Note: the PDK is modified. The flow below ran on ASAP7 with modified .lib files, in which the cells' delays, pin capacitances and power were randomly rescaled. The results are therefore not those of the original ASAP7. The other PDK files (.lef, .gds, wire RC) are unchanged.

[config.mk]
export PLATFORM = asap7
export DESIGN_NAME = quotient_bcd_converter
export DESIGN_NICKNAME = d
export VERILOG_FILES = /design/src/rtl/quotient_bcd_converter.sv
export SDC_FILE = /design/constraint.sdc
export NUM_CORES = 1
export LEC_CHECK = 0
export ABC_AREA = 1
export BC_NLDM_LIB_FILES = /design/modified/asap7sc7p5t_AO_RVT_FF_nldm_211120.lib /design/modified/asap7sc7p5t_INVBUF_RVT_FF_nldm_220122.lib /design/modified/asap7sc7p5t_OA_RVT_FF_nldm_211120.lib /design/modified/asap7sc7p5t_SIMPLE_RVT_FF_nldm_211120.lib /design/modified/asap7sc7p5t_SEQ_RVT_FF_nldm_220123.lib
export CAP_MARGIN = 20
export CORE_ASPECT_RATIO = 0.75
export CORE_MARGIN = 3
export CORE_UTILIZATION = 60
export CORNER = BC
export CTS_CLUSTER_DIAMETER = 30
export DETAILED_ROUTE_END_ITERATION = 10
export DONT_BUFFER_PORTS = 1
export PLACE_DENSITY = 0.75
export REMOVE_ABC_BUFFERS = 1
export SLEW_MARGIN = 10
export SYNTH_ARGS = -nofsm -noshare
export SYNTH_HDL_FRONTEND = slang
export SYNTH_SLANG_ARGS = --single-unit
[constraint.sdc]
# times in ps, capacitances in fF
create_clock -name clk_i -period 255 [get_ports clk_i]
set_clock_uncertainty 10 [all_clocks]
set_input_delay 38.25 -clock clk_i [delete_from_list [all_inputs] [get_ports clk_i]]
set_output_delay 38.25 -clock clk_i [all_outputs]
set_load 2 [all_outputs]
[src/rtl/quotient_bcd_converter.sv]
// Converts an 8-bit divider quotient to three packed BCD digits using a
// sequential double-dabble (one shift-and-adjust step per clock).
module quotient_bcd_converter (
   input  logic        clk_i,
   input  logic        reset_i,
   input  logic        finish_i,
   input  logic [8:0]  quotient_i,
   input  logic        bcd_ready_i,
   output logic        busy_o,
   output logic        bcd_valid_o,
   output logic [11:0] bcd_o,
   output logic        div_zero_o,
   output logic        overrun_o
);

   typedef enum logic [1:0] {
      StIdle,
      StConv,
      StDone
   } state_e;

   state_e      state_q, state_d;
   logic [7:0]  bin_q, bin_d;
   logic [11:0] acc_q, acc_d;
   logic [11:0] bcd_q, bcd_d;
   logic [2:0]  cnt_q, cnt_d;
   logic        dz_q, dz_d;
   logic        ovr_q, ovr_d;
   logic [11:0] acc_adj;

   function automatic logic [3:0] dabble(input logic [3:0] digit);
      return (digit >= 4'd5) ? digit + 4'd3 : digit;
   endfunction

   // Hundreds never exceeds 2 for an 8-bit input, so acc_adj[11] is always 0.
   assign acc_adj = {dabble(acc_q[11:8]), dabble(acc_q[7:4]), dabble(acc_q[3:0])};

   always_comb begin
      state_d = state_q;
      bin_d   = bin_q;
      acc_d   = acc_q;
      bcd_d   = bcd_q;
      cnt_d   = cnt_q;
      dz_d    = dz_q;
      ovr_d   = finish_i && (state_q != StIdle);

      unique case (state_q)
         StIdle: begin
            if (finish_i) begin
               if (quotient_i[8]) begin
                  bcd_d   = 12'h000;
                  dz_d    = 1'b1;
                  state_d = StDone;
               end else begin
                  bin_d   = quotient_i[7:0];
                  acc_d   = 12'h000;
                  cnt_d   = 3'd0;
                  state_d = StConv;
               end
            end
         end
         StConv: begin
            {acc_d, bin_d} = {acc_adj[10:0], bin_q, 1'b0};
            cnt_d          = cnt_q + 3'd1;
            if (cnt_q == 3'd7) begin
               bcd_d   = {acc_adj[10:0], bin_q[7]};
               dz_d    = 1'b0;
               state_d = StDone;
            end
         end
         StDone: begin
            if (bcd_ready_i) begin
               state_d = StIdle;
            end
         end
         default: begin
            state_d = StIdle;
         end
      endcase
   end

   always_ff @(posedge clk_i or posedge reset_i) begin
      if (reset_i) begin
         state_q <= StIdle;
         bin_q   <= 8'h00;
         acc_q   <= 12'h000;
         bcd_q   <= 12'h000;
         cnt_q   <= 3'd0;
         dz_q    <= 1'b0;
         ovr_q   <= 1'b0;
      end else begin
         state_q <= state_d;
         bin_q   <= bin_d;
         acc_q   <= acc_d;
         bcd_q   <= bcd_d;
         cnt_q   <= cnt_d;
         dz_q    <= dz_d;
         ovr_q   <= ovr_d;
      end
   end

   assign busy_o      = (state_q == StConv);
   assign bcd_valid_o = (state_q == StDone);
   assign bcd_o       = bcd_q;
   assign div_zero_o  = dz_q;
   assign overrun_o   = ovr_q;

endmodule
[asap7_excerpts/config.mk]
# From asap7/config.mk (excerpt)
# The design's config.mk overrides what is set with ?=.
export DONT_USE_CELLS          = *x1p*_ASAP7* *xp*_ASAP7*
export DONT_USE_CELLS          += SDF* ICG*
export PLACE_DENSITY ?= 0.60
export MIN_ROUTING_LAYER       ?= M2
export MIN_CLK_ROUTING_LAYER   ?= M4
export MAX_ROUTING_LAYER       ?= M7
[asap7_excerpts/tech.lef]
# From asap7/lef/asap7_tech_1x_201209.lef (excerpt)
LAYER M1
  TYPE ROUTING ;
  DIRECTION VERTICAL ;
  PITCH 0.036 ;
  WIDTH 0.018 ;
END M1
LAYER M2
  TYPE ROUTING ;
  DIRECTION HORIZONTAL ;
  WIDTH 0.018 ;
  PITCH 0.045 0.036 ;
END M2
LAYER M3
  TYPE ROUTING ;
  DIRECTION VERTICAL ;
  PITCH 0.036 ;
  WIDTH 0.018 ;
END M3
LAYER M4
  TYPE ROUTING ;
  DIRECTION HORIZONTAL ;
  PITCH 0.048 ;
  WIDTH 0.024 ;
END M4
LAYER M5
  TYPE ROUTING ;
  DIRECTION VERTICAL ;
  PITCH 0.048 ;
  WIDTH 0.024 ;
END M5
LAYER M6
  TYPE ROUTING ;
  DIRECTION HORIZONTAL ;
  PITCH 0.064 ;
  WIDTH 0.032 ;
END M6
LAYER M7
  TYPE ROUTING ;
  DIRECTION VERTICAL ;
  PITCH 0.064 ;
  WIDTH 0.032 ;
  TYPE ROUTING ;
  DIRECTION VERTICAL ;
END M7
# From asap7/lef/asap7sc7p5t_28_R_1x_220121a.lef (excerpt)
SITE asap7sc7p5t
  CLASS CORE ;
  SIZE 0.054 BY 0.270 ;
END asap7sc7p5t
[asap7_excerpts/setRC.tcl]
# From asap7/setRC.tcl (excerpt)
# kohm/um and fF/um, for estimates until the routed wires are extracted.
set_layer_rc -layer M2 -resistance 4.62311E-02 -capacitance 1.84542E-01
set_layer_rc -layer M3 -resistance 3.63251E-02 -capacitance 1.53955E-01
set_layer_rc -layer M4 -resistance 2.03083E-02 -capacitance 1.89434E-01
set_layer_rc -layer M5 -resistance 1.93005E-02 -capacitance 1.71593E-01
set_layer_rc -layer M6 -resistance 1.18619E-02 -capacitance 1.76146E-01
set_layer_rc -layer M7 -resistance 1.25311E-02 -capacitance 1.47030E-01
set_wire_rc -signal -resistance 3.23151E-02 -capacitance 1.73323E-01
set_wire_rc -clock -resistance 5.13971E-02 -capacitance 1.44549E-01
[asap7_excerpts/modified/cells.lib]
/* modified .lib (not the original values) */
/* An excerpt, not the whole library; the values are the modified ones that the flow read. Cells:
   for some kinds of gate, the type with the most instances after synthesis of run 1. It also covers
   part of the worst setup path after layout of run 1. Delay tables are given for some arcs of that
   path, cut to the rows and columns near its slews and loads. Further tables are examples, with
   their first few index points only. Units and nominal conditions, the same in each file, are given
   once. Other cells, attributes and tables are omitted. */
/* /design/modified/asap7sc7p5t_AO_RVT_FF_nldm_211120.lib (modified) */
library (asap7sc7p5t_AO_RVT_FF_nldm_211120) {
  delay_model : table_lookup;
  capacitive_load_unit (1,ff);
  leakage_power_unit : "1pW";
  time_unit : "1ps";
  voltage_unit : "1V";
  nom_voltage : 0.77;
  lu_table_template (delay_template_7x7_x1) {
    variable_1 : input_net_transition;
    variable_2 : total_output_net_capacitance;
  }
  cell (AO21x1_ASAP7_75t_R) {
    area : 0.08748;
    leakage_power () {
      value : 114.821;
    }
    pin (Y) {
      direction : output;
      function : "(A1 * A2) + (B)";
      timing () {
        related_pin : "A1";
        timing_sense : positive_unate;
        timing_type : combinational;
        cell_rise (delay_template_7x7_x1) {
          index_1 ("5, 10, 20");
          index_2 ("0.72, 1.44, 2.88");
          values ( \
            "13.5361, 16.0332, 20.5059", \
            "14.4999, 17.0011, 21.4678", \
            "16.0956, 18.6426, 23.1569" \
          );
        }
      }
    }
    pin (A1) {
      direction : input;
      capacitance : 0.657208;
      rise_capacitance : 0.657208;
      fall_capacitance : 0.648293;
    }
    pin (A2) {
      direction : input;
      capacitance : 0.672223;
      rise_capacitance : 0.672223;
      fall_capacitance : 0.672041;
    }
    pin (B) {
      direction : input;
      capacitance : 0.672531;
      rise_capacitance : 0.664427;
      fall_capacitance : 0.672531;
    }
  }
}
/* /design/modified/asap7sc7p5t_INVBUF_RVT_FF_nldm_220122.lib (modified) */
library (asap7sc7p5t_INVBUF_RVT_FF_nldm_211120) {
  lu_table_template (delay_template_7x7_x1) {
    variable_1 : input_net_transition;
    variable_2 : total_output_net_capacitance;
  }
  cell (BUFx2_ASAP7_75t_R) {
    area : 0.0729;
    leakage_power () {
      value : 131.338;
    }
    pin (Y) {
      direction : output;
      function : "A";
      timing () {
        related_pin : "A";
        timing_sense : positive_unate;
        timing_type : combinational;
        cell_rise (delay_template_7x7_x1) {
          index_1 ("5, 10");
          index_2 ("1.44, 2.88");
          values ( \
            "20.5328, 24.2333", \
            "23, 26.691" \
          );
        }
      }
    }
    pin (A) {
      direction : input;
      capacitance : 0.525108;
      rise_capacitance : 0.525108;
      fall_capacitance : 0.524802;
    }
  }
  cell (INVx1_ASAP7_75t_R) {
    area : 0.04374;
    leakage_power () {
      value : 65.5586;
    }
    pin (Y) {
      direction : output;
      function : "!A";
      timing () {
        related_pin : "A";
        timing_sense : negative_unate;
        timing_type : combinational;
        cell_rise (delay_template_7x7_x1) {
          index_1 ("5, 10");
          index_2 ("0.72, 1.44, 2.88");
          values ( \
            "7.51617, 10.3741, 15.9704", \
            "9.65508, 12.8077, 18.3788" \
          );
        }
      }
    }
    pin (A) {
      direction : input;
      capacitance : 0.779436;
      rise_capacitance : 0.779393;
      fall_capacitance : 0.779436;
    }
  }
}
/* /design/modified/asap7sc7p5t_OA_RVT_FF_nldm_211120.lib (modified) */
library (asap7sc7p5t_OA_RVT_FF_nldm_211120) {
  lu_table_template (delay_template_7x7_x1) {
    variable_1 : input_net_transition;
    variable_2 : total_output_net_capacitance;
  }
  power_lut_template (power_template_7x7_x1) {
    variable_1 : input_transition_time;
    variable_2 : total_output_net_capacitance;
  }
  cell (OAI21x1_ASAP7_75t_R) {
    area : 0.11664;
    leakage_power () {
      value : 149.267;
    }
    pin (Y) {
      direction : output;
      function : "(!A1 * !A2) + (!B)";
      timing () {
        related_pin : "A1";
        timing_sense : negative_unate;
        timing_type : combinational;
        cell_rise (delay_template_7x7_x1) {
          index_1 ("5, 10");
          index_2 ("0.72, 1.44");
          values ( \
            "8.0053, 10.017", \
            "9.586, 11.5662" \
          );
        }
      }
      internal_power () {
        related_pin : "B";
        when : "(!A1 * A2)";
        rise_power (power_template_7x7_x1) {
          index_1 ("5, 10");
          index_2 ("0.72, 1.44, 2.88");
          values ( \
            "0.421431, 0.42958, 0.440914", \
            "0.411668, 0.416585, 0.426975" \
          );
        }
      }
    }
    pin (A1) {
      direction : input;
      capacitance : 1.15247;
      rise_capacitance : 1.15247;
      fall_capacitance : 1.13918;
    }
    pin (A2) {
      direction : input;
      capacitance : 1.0034;
      rise_capacitance : 1.00218;
      fall_capacitance : 1.0034;
    }
    pin (B) {
      direction : input;
      capacitance : 1.28237;
      rise_capacitance : 1.28179;
      fall_capacitance : 1.28237;
    }
  }
}
/* /design/modified/asap7sc7p5t_SIMPLE_RVT_FF_nldm_211120.lib (modified) */
library (asap7sc7p5t_SIMPLE_RVT_FF_nldm_250407) {
  lu_table_template (delay_template_7x7) {
    variable_1 : input_net_transition;
    variable_2 : total_output_net_capacitance;
  }
  power_lut_template (power_template_7x7) {
    variable_1 : input_transition_time;
    variable_2 : total_output_net_capacitance;
  }
  cell (NAND2x1_ASAP7_75t_R) {
    area : 0.08748;
    cell_leakage_power : 208.115;
    leakage_power () {
      value : 208.115;
    }
    pin (Y) {
      direction : output;
      function : "(!A) + (!B)";
      timing () {
        related_pin : "A";
        timing_sense : negative_unate;
        timing_type : combinational;
        cell_rise (delay_template_7x7) {
          index_1 ("5, 10, 20");
          index_2 ("0.72, 1.44");
          values ( \
            "7.21209, 9.0742", \
            "8.7364, 10.6096", \
            "11.4337, 13.6625" \
          );
        }
      }
    }
    pin (A) {
      direction : input;
      capacitance : 1.13293;
      rise_capacitance : 1.13293;
      fall_capacitance : 1.09758;
    }
    pin (B) {
      direction : input;
      capacitance : 1.13458;
      rise_capacitance : 1.13289;
      fall_capacitance : 1.13458;
    }
  }
  cell (NOR2x1_ASAP7_75t_R) {
    area : 0.08748;
    cell_leakage_power : 93.122;
    leakage_power () {
      value : 93.122;
    }
    pin (Y) {
      direction : output;
      function : "(!A * !B)";
      internal_power () {
        related_pin : "B";
        rise_power (power_template_7x7) {
          index_1 ("5, 10, 20");
          index_2 ("0.72, 1.44, 2.88");
          values ( \
            "0.332183, 0.33986, 0.346034", \
            "0.323648, 0.330014, 0.338404", \
            "0.322139, 0.32537, 0.33072" \
          );
        }
      }
    }
    pin (A) {
      direction : input;
      capacitance : 0.860658;
      rise_capacitance : 0.831673;
      fall_capacitance : 0.860658;
    }
    pin (B) {
      direction : input;
      capacitance : 0.87231;
      rise_capacitance : 0.87231;
      fall_capacitance : 0.870762;
    }
  }
  cell (NOR2x2_ASAP7_75t_R) {
    area : 0.1458;
    pin (Y) {
      direction : output;
      function : "(!A * !B)";
      timing () {
        related_pin : "A";
        timing_sense : negative_unate;
        timing_type : combinational;
        cell_fall (delay_template_7x7) {
          index_1 ("40, 80");
          index_2 ("23.04, 46.08, 92.16");
          values ( \
            "41.5309, 67.0655, 118.045", \
            "53.198, 79.4088, 130.419" \
          );
        }
      }
    }
    pin (A) {
      direction : input;
      capacitance : 1.66556;
      rise_capacitance : 1.61064;
      fall_capacitance : 1.66556;
    }
    pin (B) {
      direction : input;
      capacitance : 1.759;
      rise_capacitance : 1.759;
      fall_capacitance : 1.75566;
    }
  }
  cell (TIEHIx1_ASAP7_75t_R) {
    area : 0.04374;
    cell_leakage_power : 2.20536;
    leakage_power () {
      value : 2.20536;
    }
    pin (H) {
      direction : output;
      function : "1";
    }
  }
  cell (XOR2x2_ASAP7_75t_R) {
    area : 0.16038;
    cell_leakage_power : 435.307;
    leakage_power () {
      value : 435.307;
    }
    pin (Y) {
      direction : output;
      function : "(A * !B) + (!A * B)";
      timing () {
        related_pin : "A";
        timing_sense : non_unate;
        timing_type : combinational;
        cell_rise (delay_template_7x7) {
          index_1 ("5, 10, 20");
          index_2 ("1.44, 2.88, 5.76");
          values ( \
            "21.1238, 23.4879, 27.5124", \
            "22.4656, 24.8335, 28.8571", \
            "24.7992, 27.1691, 31.1953" \
          );
        }
      }
    }
    pin (A) {
      direction : input;
      capacitance : 0.846452;
      rise_capacitance : 0.780911;
      fall_capacitance : 0.846452;
    }
    pin (B) {
      direction : input;
      capacitance : 0.919479;
      rise_capacitance : 0.919479;
      fall_capacitance : 0.91392;
    }
  }
}
/* /design/modified/asap7sc7p5t_SEQ_RVT_FF_nldm_220123.lib (modified) */
library (asap7sc7p5t_SEQ_RVT_FF_nldm_220123) {
  lu_table_template (delay_template_7x7) {
    variable_1 : input_net_transition;
    variable_2 : total_output_net_capacitance;
  }
  power_lut_template (passive_power_template_7x1) {
    variable_1 : input_transition_time;
  }
  cell (DFFASRHQNx1_ASAP7_75t_R) {
    area : 0.37908;
    leakage_power () {
      value : 520.532;
    }
    pin (QN) {
      direction : output;
      function : "IQN";
      timing () {
        related_pin : "CLK";
        timing_sense : non_unate;
        timing_type : rising_edge;
        cell_rise (delay_template_7x7) {
          index_1 ("10, 20, 40");
          index_2 ("5.76, 11.52, 23.04");
          values ( \
            "75.3373, 96.9523, 137.192", \
            "78.8883, 100.495, 140.736", \
            "84.0335, 105.632, 145.897" \
          );
        }
      }
    }
    pin (CLK) {
      direction : input;
      capacitance : 0.427679;
      rise_capacitance : 0.427679;
      fall_capacitance : 0.427514;
      internal_power () {
        when : "(!D * !RESETN * !SETN * !QN)";
        rise_power (passive_power_template_7x1) {
          index_1 ("5, 10");
          values ( \
            "0.204045, 0.201093" \
          );
        }
      }
    }
    pin (D) {
      direction : input;
      capacitance : 0.529915;
      rise_capacitance : 0.529915;
      fall_capacitance : 0.527434;
    }
    pin (RESETN) {
      direction : input;
      capacitance : 0.682473;
      rise_capacitance : 0.682473;
      fall_capacitance : 0.680258;
    }
    pin (SETN) {
      direction : input;
      capacitance : 0.989791;
      rise_capacitance : 0.987793;
      fall_capacitance : 0.989791;
    }
    ff (IQN,IQNN) {
      clear : "!SETN";
      clocked_on : "CLK";
      next_state : "!D";
      preset : "!RESETN";
    }
  }
}
# results with the modified .lib
* Yosys cells after proc, flatten, opt, wreduce, memory -nomap -nowiden
Index checks and enable logic that the tools add are counted.
** Storage, ports and cells
- Bits in registers :: 39
- Bits in latches :: 0
- Memory bits (writable) :: 0
- Bits in read-only memories :: 0
- Output and inout port bits :: 16
- Logic and storage cells :: 54
- Memories :: 0
** Cells by class
- Add/sub/neg operators :: 4
- Multiply operators :: 0
- Divide/modulo/power cells :: 0
- Order comparisons :: 3
- Equality and inequality tests :: 8
- Shift operators :: 0
- Muxes and demuxes :: 25
- Bitwise logic cells :: 0
- Reduce and logical (&&, ||, !) cells :: 7
** Operators with widths (number)
- $mux 12 :: 5
- $pmux 12 s2 :: 2
- $mux 8 :: 2
- $pmux 8 s2 :: 1
- $ge 4x3->1 const B :: 3
- $mux 3 :: 3
- $add 4x2->4 const B :: 2
- $mux 2 :: 4
- $mux 4 :: 2
- $ne 2x2->1 const B :: 4
- $pmux 2 s3 :: 1
- $pmux 3 s2 :: 1
- $reduce_and 3->1 :: 2
- $reduce_and 4->1 :: 1
- $reduce_bool 2->1 :: 2
- $add 3x1->3 const B :: 1
- $add 3x2->3 const B :: 1
- $eq 3x3->1 const B :: 1
- $mux 1 :: 3
- $eq 2x1->1 const B :: 1
- $eq 2x2->1 const B :: 1
- $logic_not 2->1 :: 1
- $ne 2x1->1 const B :: 1
- $pmux 1 s2 :: 1
- $logic_and 1x1->1 :: 1

* Longest topological paths before layout
Gate-level depths: netlist of run 1.
- Depth after elaboration :: 4
- Depth in mapped cells :: 8

* Worst setup path after synthesis of run 1
Ideal clock, no wire load.
- Kind :: reg2reg
- From :: register state_q[0]
- To :: register bcd_q[7], in the netlist bcd_o[7]
- Data arrival time :: 200.8 ps
- Data required time :: 225.8 ps
- Path slack :: 25.0 ps
- Stages on the path, launching flop included :: 9
- Buffers on the path :: 1
- Period minus slack after synthesis :: 230.0 ps
- Cell sequence :: DFFASRHQNx1 -> INVx4 -> NAND2x2 -> NOR2x2 -> NOR2x2 -> NAND2x2 -> BUFx12f -> NOR2x2 -> NOR2x2
** On the way
- Cells in the longest elaborated chain, start to end :: 3
- Elaborated cells on any way between the ends :: 8
- Classes of those cells :: eq/ne (4); mux (1); reduce/logical (3)
** RTL lines
- start: declaration :: RTL line 22 : state_e state_q, state_d;
- start signal: assignment :: RTL line 84 : state_q <= StIdle;
- start signal: assignment :: RTL line 92 : state_q <= state_d;
- $eq 2x1->1 or $logic_not 2->1 (tied branches) :: RTL line 47 : unique case (state_q)
- $ne 2x1->1 (no line), or another cell as far along
- $reduce_and 4->1 (no line)
- end signal: assignment :: RTL line 87 : bcd_q <= 12'h000;
- end signal: assignment :: RTL line 95 : bcd_q <= bcd_d;
- end: declaration :: RTL line 25 : logic [11:0] bcd_q, bcd_d;
Parallel ways exist; a longest one is shown, timed or not.
A chain may end at the register's enable or synchronous reset.

* Final worst setup path of run 1
- From :: register state_q[0]
- To :: output port busy_o
** On the way
- Cells in the longest elaborated chain, start to end :: 1
** RTL lines
- $eq 2x1->1 :: RTL line 102 : assign busy_o = (state_q == StConv);
- end: declaration :: RTL line 9 : output logic busy_o,
No other way between the ends.

* Use of the excerpt's cells after synthesis of run 1
** Instances and area
- NOR2x1 :: number 44, total area 3.849 sq um
- DFFASRHQNx1 :: number 39, total area 14.784 sq um
- INVx1 :: number 33, total area 1.443 sq um
- OAI21x1 :: number 30, total area 3.499 sq um
- NOR2x2 :: number 12, total area 1.750 sq um
- AO21x1 :: number 11, total area 0.962 sq um
- NAND2x1 :: number 11, total area 0.962 sq um
- BUFx2 :: number 4, total area 0.292 sq um
- XOR2x2 :: number 3, total area 0.481 sq um
- TIEHIx1 :: number 1, total area 0.044 sq um
- types not in the excerpt (14) :: number 43, total area 5.555 sq um
- all cells :: number 231, total area 33.621 sq um

* Worst setup path after layout of run 1, arc by arc
Extracted parasitics: loads include the wires, and delays are computed at the effective capacitance, not at the whole load.
** Launch
- Kind :: reg2out
- Clock arrival at the launching flip-flop :: 63.1 ps
** Arc by arc
- DFFASRHQNx1 :: timing arc CLK -> QN, transitions rise -> rise, input wire delay 0.0 ps, slew at the input 37.9 ps, load 6.21 fF, cell delay 84.9 ps
- NOR2x2 :: timing arc A -> Y, transitions rise -> fall, input wire delay 0.6 ps, slew at the input 62.1 ps, load 26.82 fF, cell delay 48.2 ps
** At the end point
- Data arrival time :: 200.1 ps
- Data required time :: 206.8 ps
- Path slack :: 6.6 ps

# results with the modified .lib
==> impl_metrics.ini, run 1 <==
[run_status]
status = finished clean

[setup_path]
cp_slowest_cell = DFFASRHQNx1
worstPathArrival_ps = 200
critPathLaunchType = flop
critical_path.startpoint = state_q[0]$_DFFE_PP0P_
crit_family = flip-flops
rrSetupSlack_ps = 15
reg2reg_from = state_q[0]$_DFFE_PP0P_
crit_chain = NOR2x2
end_kind = primary output
critPathBufInv = 0
critPathKind = reg2out
crit_required_ps = 207
slowest_delay_ps = 85
cp_max_fo = 22

[cells_and_area]
fillers = 274
syn_to_final_growth_pct = 14.7
drive_above_1_share_pct = 22.9
fin_nets = 309
n_antenna_cell = 0

[routing]
vias = 2071
dr.pass1.iters = 2
avgRoutedWirePerCell_um = 1.68
drc = 0
ant_nets = 0
vias_per_cell = 6.04
routed_wl_um = 575
wl_m4_um = 57
drtIter0Drc = 33
wl_m2_um = 211
dr_wl_m3_um = 267

[logic_synthesis]
netlist_instances = 231
ys_types = 24
syn-cell-area_um2 = 33.6
async_reset_ff_share_pct = 100
syn-mean-instance-area_um2 = 0.146
yosysTopAreaCellShare_pct = 44.0
yosysWarnings = 1
synth_top_flop_cell = DFFASRHQNx1
ys_top_cells_by_area = DFFASRHQNx1 44%, NOR2x1 11%, OAI21x1 10%
synth_common_cells = 44 x NOR2x1, 39 x DFFASRHQNx1, 33 x INVx1
yosysSeqAreaShare_pct = 44.0
synth-seq-cells = 39
synth_top_area_cell = DFFASRHQNx1
yosysMostFrequentCell = NOR2x1

[flow_run]
max-cap-violations = 0

[clock_network]
clk_pin_slew_ps = 38
numCtsBuffers = 5
clockBufferDepth = 2
ctsRootBufferMaster = BUFx2
cts.htree.levels = 2
clock-sinks = 39
cts_tree = built
clk_latency_ps = 64

[floorplan]
die_x_um = 14.6
core_um2 = 53.3
io_pins = 29
rows = 23
initial_core_util_pct = 63.1
die-area_um2 = 183
die_h_um = 12.5

[pwr]
peakVddDrop_v = 0.00862
switchingPower_uw = 576
combinationalPowerShare_pct = 57.3
power_density_mw_per_mm2 = 26600
sw_frac_of_total_pct = 56.2
seq_power_share_pct = 31.0
power_frac_clock_pct = 11.7
intPower_uw = 449
p_leak_nw = 35.9

[sta]
fin_ws_ps = 6.63
tightest_slew_ps = 117
tns_ps = 0
hold_ws_ps = 5.04
drv_slew = 0
fin_crit_ps = 248
period_share_pct = 97.4
rsz0062_at_grt = true
hold_violations = 0
max_freq_mhz = 4030
setup_viol_count_final = 0
relSlewSlack_pct = 63.5

[place]
gp_congestion = 0.519
dp_hpwl_um = 414
post-place-ws_ps = 21.2
port_buffers = 0

[global_route]
grt_pass1_wl_um = 960
gr-total-overflow = 0
track_usage_pct = 4.13
grt_max_degree = 40
grt_pass1_vias = 1997

[worst_hold_path]
min_path_type = in2async
==> routing by layer <==
layer  vias up  GRT usage, %  share of wire, %
M7           -             0                 0
M6           0             0                 0
M5           0          1.97               6.6
M4          27          1.86               9.9
M3          89          7.66                46
M2        1143          8.74                37
M1         812             -                 -
==> stage by stage <==
stage                     utilization [%]  instances  instance area [µm²]  total power, mW
after floorplan                         -        259                 34.1            0.819
after global placement               67.2        309                 35.8            0.888
after detailed placement             67.2        309                 35.8            0.895
after CTS                            72.3        343                 38.5             1.04
after global routing                 72.3        343                 38.5             1.09
final                                72.3        343                 38.5             1.03
==> final cells by class <==
cell class	instances	area, µm²	area share [%]
multi-input combinational	143	15.8	40.9
inverter	38	1.79	4.65
sequential	39	14.8	38.4
clock buffer	7	0.773	2.00
timing repair buffer	30	2.32	6.01
clock inverter	1	0.0583	0.151
tap	46	1.34	3.48
tie	39	1.71	4.43
==> path summary, 6_finish.rpt <==
check	cells after the start	end
setup / recovery	1	busy_o
hold / removal	3	bin_q[3]$_DFFE_PP0P_
setup reg to reg	5	bin_q[6]$_DFFE_PP0P_
hold reg to reg	1	div_zero_o$_DFFE_PP0P_
max in group asynchronous	3	bcd_o[10]$_DFFE_PP0P_
min in group clk_i	4	state_q[1]$_DFFE_PP0P_
==> power by group through the flow <==
stage	clock [mW]	combinational [mW]	sequential, mW
floorplan	0	0.501	0.318
global placement	0	0.561	0.327
detailed placement	0	0.566	0.328
CTS	0.122	0.596	0.318
global route	0.128	0.631	0.327
finish	0.120	0.587	0.318
==> placed cells by master, fill, tap and decap left out <==
cell type,instances
AO21x1,11
AO22x1,1
AOI21x1,8
BUFx12,1
BUFx2,30
BUFx3,4
BUFx6f,1
BUFx8,1
DFFASRHQNx1,39
INVx1,33
INVx2,4
INVx4,2
NAND2x1,11
NAND2x2,2
NAND3x1,1
NOR2x1,44
NOR2x2,12
NOR3x1,7
OA211x2,2
OA21x2,5
OAI21x1,30
OAI22x1,5
TIEHIx1,39
XNOR2x2,1
XOR2x2,3
==> logic make-up after synthesis <==
group,Yosys count,synth area share [%]
other cells,1,0.130
xor+xnor,4,1.91
compound gates,62,20.8
flops,39,44.0
buf+inv,48,8.98
simple gates,77,24.2
==> registers in the layout, indices dropped and copies added, names as in the netlist <==
register	flops
div_zero_o	1
state_q	2
bin_q	8
acc_q	12
cnt_q	3
overrun_o	1
bcd_o	12
==> timing repair <==
item                                   in CTS  in global routing
gates resized for setup                     0                  0
setup buffers                               1                  0
endpoints found under the hold margin      63                  0
hold buffers                               25                  0
setup endpoints to repair                   1                  1
No activity file was read; power rests on OpenSTA's default activity.
==> run 2, diff against run 1 <==
--- a/config.mk
+++ b/config.mk
@@ -8,7 +8,6 @@
 export ABC_AREA = 1
 export BC_NLDM_LIB_FILES = /design/modified/asap7sc7p5t_AO_RVT_FF_nldm_211120.lib /design/modified/asap7sc7p5t_INVBUF_RVT_FF_nldm_220122.lib /design/modified/asap7sc7p5t_OA_RVT_FF_nldm_211120.lib /design/modified/asap7sc7p5t_SIMPLE_RVT_FF_nldm_211120.lib /design/modified/asap7sc7p5t_SEQ_RVT_FF_nldm_220123.lib
 export CAP_MARGIN = 20
-export CORE_ASPECT_RATIO = 0.75
 export CORE_MARGIN = 3
 export CORE_UTILIZATION = 60
 export CORNER = BC
# results with the modified .lib
==> run 2 against run 1 <==
  * Count of clock-buffer cells in the layout increased by 1
  * Worst hold slack got worse by 0.39 ps
  * Critical path depth unchanged
  * Sequential share of layout area decreased by 0.40 points
  * Largest power group unchanged
  * Combinational power about the same
  * Via count increased by 0.58%
  * Largest cell class unchanged
  * Global-route usage about the same
  * Register-to-register slack about the same
  * Maximum frequency decreased by 0.24%
==> impl_metrics.ini, run 2 (synthesized netlist as in run 1, its figures left out) <==
[clock_network]
clockBufferDepth = 2
clk_pin_slew_ps = 38
ctsRootBufferMaster = BUFx2
numCtsBuffers = 5
clock-sinks = 39
cts.htree.levels = 2
clk_latency_ps = 63
cts_tree = built
post_cts_resized = 0

[cells_and_area]
n_antenna_cell = 0
fin_nets = 309
layout_common_cells = 44 x NOR2x1, 39 x DFFASRHQNx1, 39 x TIEHIx1
syn_to_final_growth_pct = 15.9
fillers = 272
final_common_cell = NOR2x1
drive_above_1_share_pct = 22.9
instances_no_fill = 349
finalInstanceArea_um2 = 39.0

[setup_path]
crit_family = flip-flops
critPathLaunchType = flop
ff2ff_path_depth = 7
critical_path.startpoint = state_q[0]$_DFFE_PP0P_
critPathKind = reg2out
slowest_delay_ps = 85
r2r-end = bcd_o[6]$_DFFE_PP0P_
rrSetupSlack_ps = 16
cp_slowest_cell = DFFASRHQNx1
end_kind = primary output
reg2reg_from = state_q[0]$_DFFE_PP0P_
crit_required_ps = 207
cp_max_fo = 22
worstPathArrival_ps = 201
critPathBufInv = 0
crit_chain = NOR2x2

[place]
dp.cells = 315
dp_hpwl_um = 420
gp_congestion = 0.545
port_buffers = 0
place_area_um2 = 36.0
post-place-ws_ps = 22.5

[sta]
period_share_pct = 97.6
fin_crit_ps = 249
setup_viol_count_final = 0
rsz0062_at_grt = true
tightest_slew_ps = 115
drv_slew = 0
hold_violations = 0
fin_ws_ps = 6.04
max_freq_mhz = 4020
relSlewSlack_pct = 63.9

[pwr]
seq_power_share_pct = 30.2
power_frac_clock_pct = 13.8
switchingPower_uw = 581
power_density_mw_per_mm2 = 27100
sw_frac_of_total_pct = 55.1
peakVddDrop_v = 0.00544
p_total_mw = 1.06
intPower_uw = 474
p_leak_nw = 36.3
combinationalPowerShare_pct = 55.9

[floorplan]
io_pins = 29
rows = 26
die-area_um2 = 182
die_h_um = 13.5
initial_core_util_pct = 64.3
core_um2 = 52.3
die_x_um = 13.5

[run_status]
status = finished clean

[global_route]
track_usage_pct = 4.11
grt_pass1_vias = 1975
grt_pass1_wl_um = 959
gr-total-overflow = 0
grt_max_degree = 40

[routing]
drc = 0
ant_nets = 0
vias_per_cell = 5.97
dr.pass1.iters = 2
drtIter0Drc = 43
routed_wl_um = 594
vias = 2083
avgRoutedWirePerCell_um = 1.70

[flow_run]
max-cap-violations = 0

[worst_hold_path]
min_path_type = in2async
run 2: tightest hold or removal path, cell delays in order:
cell and delay (ps):
BUFx2 17, INVx1 8, BUFx3 58
run 2: how the worst max path moves through the flow:
stage	endpoint	slack [ps]	cells after the start
6_report	busy_o	6	1
5_1_grt	busy_o	-3	1
4_1_cts	busy_o	5	1
3_5_place_dp	bcd_o[3]$_DFFE_PP0P_	23	6
3_3_place_gp	bcd_o[3]$_DFFE_PP0P_	25	6
2_1_floorplan	acc_q[10]$_DFFE_PP0P_	-15	4
run 2: layer usage:
metal / part of all wire (%) / track usage [%] / routed length, µm
M2: 32 / 7.90 / 191
M5: 4.0 / 1.35 / 24
M4: 12 / 2.40 / 71
M6: 0 / 0 / 0
M7: 0 / 0 / 0
M3: 52 / 8.34 / 306
run 2: what timing repair did:
item | CTS | global route
cloned | 0 | 0
setup buffers | 1 | 0
endpoints found under the hold margin | 63 | 0
setup endpoints to repair | 1 | 1
hold buffers | 25 | 0
run 2: layout make-up:
class                   instances  area, µm²  share of cell area (%)
flip-flops and latches         39       14.8                    37.9
multi-input cells             143       15.8                    40.5
repair buffers                 30       2.32                    5.95
well taps                      52       1.52                    3.89
tie cells                      39       1.71                    4.38
inverters                      38       1.79                    4.60
clock buffers                   8       1.06                    2.73
run 2: power groups by stage:
stage / logic (mW) / registers (mW) / clock network, mW
after floorplan: 0.501 / 0.318 / 0
after global placement: 0.561 / 0.329 / 0
after detailed placement: 0.567 / 0.329 / 0
after CTS: 0.595 / 0.319 / 0.146
after global routing: 0.628 / 0.327 / 0.152
final: 0.590 / 0.319 / 0.146
run 2: per-stage QoR:
stage / util (%) / hold slack [ps] / TNS, ps
floorplan: - / 20.7 / -87.6
global placement: 68.8 / 21.0 / 0
detailed placement: 68.8 / 21.5 / 0
CTS: 74.5 / 3.94 / 0
global route: 74.5 / 2.18 / -2.63
finish: 74.5 / 4.65 / 0
==> run 3, diff against run 2 <==
--- a/config.mk
+++ b/config.mk
@@ -5,7 +5,6 @@
 export SDC_FILE = /design/constraint.sdc
 export NUM_CORES = 1
 export LEC_CHECK = 0
-export ABC_AREA = 1
 export BC_NLDM_LIB_FILES = /design/modified/asap7sc7p5t_AO_RVT_FF_nldm_211120.lib /design/modified/asap7sc7p5t_INVBUF_RVT_FF_nldm_220122.lib /design/modified/asap7sc7p5t_OA_RVT_FF_nldm_211120.lib /design/modified/asap7sc7p5t_SIMPLE_RVT_FF_nldm_211120.lib /design/modified/asap7sc7p5t_SEQ_RVT_FF_nldm_220123.lib
 export CAP_MARGIN = 20
 export CORE_MARGIN = 3
# results with the modified .lib
==> run 3 against run 2 <==
  * Final area down 6.6%
  * Area after synthesis down 11%
  * Global-route usage up 0.55 points
  * Clock power down 23%
  * Combinational power up 4.9%
  * Worst setup slack worse by 2.0 ps
  * Cell count down 3.4%
  * Utilization up 2.3 points
  * Critical endpoint is now bcd_valid_o
==> impl_metrics.ini, run 3 <==
[run_status]
status = finished clean

[global_route]
grt_pass1_vias = 2047
gr-total-overflow = 0
grt_busiest_layer = M3
grt_util_m4_pct = 2.46
grt_max_degree = 40
use_m3_pct = 10.0
grt_pass1_wl_mm = 1.01
track_usage_pct = 4.65
m2_usage_pct = 8.44

[pwr]
power_frac_clock_pct = 11.0
sw_frac_of_total_pct = 49.1
intPower_uw = 526
p_leak_nw = 32.8
switchingPower_uw = 507
seq_power_share_pct = 29.2
combinationalPowerShare_pct = 59.9
power_density_mw_per_mm2 = 28400
p_total_mw = 1.03
peakVddDrop_v = 0.00640

[cells_and_area]
fin_nets = 299
n_antenna_cell = 0
finalInstanceArea_um2 = 36.4
drive_above_1_share_pct = 33.8
layout_common_cells = 39 x DFFASRHQNx1, 39 x TIEHIx1, 36 x INVx1
post-route-util_pct = 76.8
fillers = 230
syn_to_final_growth_pct = 21.3

[logic_synthesis]
yosysWarnings = 1
yosysSeqAreaShare_pct = 49.3
syn-cell-area_um2 = 30.0
synth-seq-cells = 39
yosysMostFrequentCell = DFFASRHQNx1
synth_common_cells = 39 x DFFASRHQNx1, 38 x INVx1, 35 x AO21x1
ys_top_cells_by_area = DFFASRHQNx1 49%, AO21x1 10%, OA21x2 6.5%
ys_types = 27
yosysTopAreaCellShare_pct = 49.3
syn-mean-instance-area_um2 = 0.142
synth_top_area_cell = DFFASRHQNx1
netlist_instances = 211
async_reset_ff_share_pct = 100
synth_top_flop_cell = DFFASRHQNx1

[routing]
routed_wl_um = 670
dr.pass1.iters = 4
dr_wl_m3_um = 351
wl_m4_um = 87
vias = 2174
vias_per_cell = 6.45
avgRoutedWirePerCell_um = 1.99
ant_nets = 0
wl_m2_um = 206
drc = 0
drtIter0Drc = 63

[floorplan]
die_h_um = 13.1
initial_core_util_pct = 63.3
die_x_um = 13.1
io_pins = 29
rows = 25
die-area_um2 = 171
core_um2 = 47.4

[setup_path]
critPathKind = reg2out
end_kind = primary output
crit_required_ps = 207
cp_max_fo = 4
worstPathArrival_ps = 203
critPathLaunchType = flop

[clock_network]
ctsRootBufferMaster = BUFx2
clockBufferDepth = 2
clk_latency_ps = 63
cts_tree = built
cts.htree.levels = 2
clk_pin_slew_ps = 37
clock-sinks = 39
numCtsBuffers = 5

[sta]
rsz0062_at_grt = true
period_share_pct = 98.4
drv_slew = 0
relSlewSlack_pct = 63.5
tightest_slew_ps = 117
setup_viol_count_final = 0
max_freq_mhz = 3990
fin_crit_ps = 251
hold_violations = 0

[worst_hold_path]
min_path_type = in2reg

[place]
gp_congestion = 0.534
place_area_um2 = 32.7
dp_hpwl_um = 453
port_buffers = 0

[flow_run]
max-cap-violations = 0
[run 3: cells by family (layout without fill, tap and decap cells)]
family	after synthesis	after routing	synth area share [%]
AOI/OAI and AO/OA	78	79	27.2
buffers and inverters	52	89	10.7
DFF	39	39	49.3
and+or+nand+nor	39	39	11.6
xor gates and xnor gates	2	2	1.07
other	1	39	0.146
[run 3: power by group through the flow]
| stage | clock network [mW] | logic, mW | registers, mW |
|---|---|---|---|
| 6_report | 0.113 | 0.619 | 0.301 |
| 5_1_grt | 0.120 | 0.651 | 0.307 |
| 4_1_cts | 0.113 | 0.593 | 0.301 |
| 3_5_place_dp | 0 | 0.559 | 0.305 |
| 3_3_place_gp | 0 | 0.549 | 0.300 |
| 2_1_floorplan | 0 | 0.453 | 0.310 |
[run 3: layer usage]
layer  share of wire, %  vias up
M7                    0        -
M1                    -      810
M3                   52      151
M6                    0        0
M5                  3.6        0
M4                   13       22
M2                   31     1191
[run 3: layout make-up]
cell class / instances / area, µm² / share of cell area [%]
clock buffer: 8 / 0.787 / 2.16
sequential: 39 / 14.8 / 40.6
multi-input combinational: 120 / 12.3 / 33.8
tap: 50 / 1.46 / 4.01
timing repair buffer: 41 / 3.43 / 9.42
tie: 39 / 1.71 / 4.69
inverter: 40 / 1.92 / 5.29
[run 3: repair_timing]
item / 4_1_cts / 5_1_grt
pin swaps: 1 / 2
setup buffers: 5 / 3
endpoints found under the setup margin: 2 / 13
hold endpoints to repair: 49 / 12
cloned: 0 / 2
hold buffers: 21 / 1
resized for setup: 8 / 4
[run 3: through the flow]
step / setup TNS [ps] / hold WS, ps / setup WS, ps / cells
CTS: 0 / 1.53 / 0.346 / 331
detailed placement: 0 / 35.0 / 13.0 / 297
floorplan: -671 / 33.6 / -34.7 / 237
global route: -4.93 / 1.13 / -3.32 / 337
finish: 0 / 5.21 / 4.08 / 337
global placement: 0 / 34.7 / 17.9 / 297
[run 3: worst max-delay path, stage by stage, from the launching register on]
cell and delay [ps]:
DFFASRHQNx1 75, BUFx3 38, AND2x4 26
[run 3: path summary, 6_finish.rpt]
path,from,endpoint,slack [ps],depth (start not counted)
min reg2reg,bcd_o[6]$_DFFE_PP0P_,bcd_o[6]$_DFFE_PP0P_,39,1
max reg2reg,state_q[0]$_DFFE_PP0P_,bcd_o[1]$_DFFE_PP0P_,5,4
min,finish_i,bcd_o[6]$_DFFE_PP0P_,5,4
min in group asynchronous,reset_i,acc_q[3]$_DFFE_PP0P_,6,3
max,state_q[0]$_DFFE_PP0P_,bcd_valid_o,4,2
max in group asynchronous,reset_i,acc_q[11]$_DFFE_PP0P_,198,3
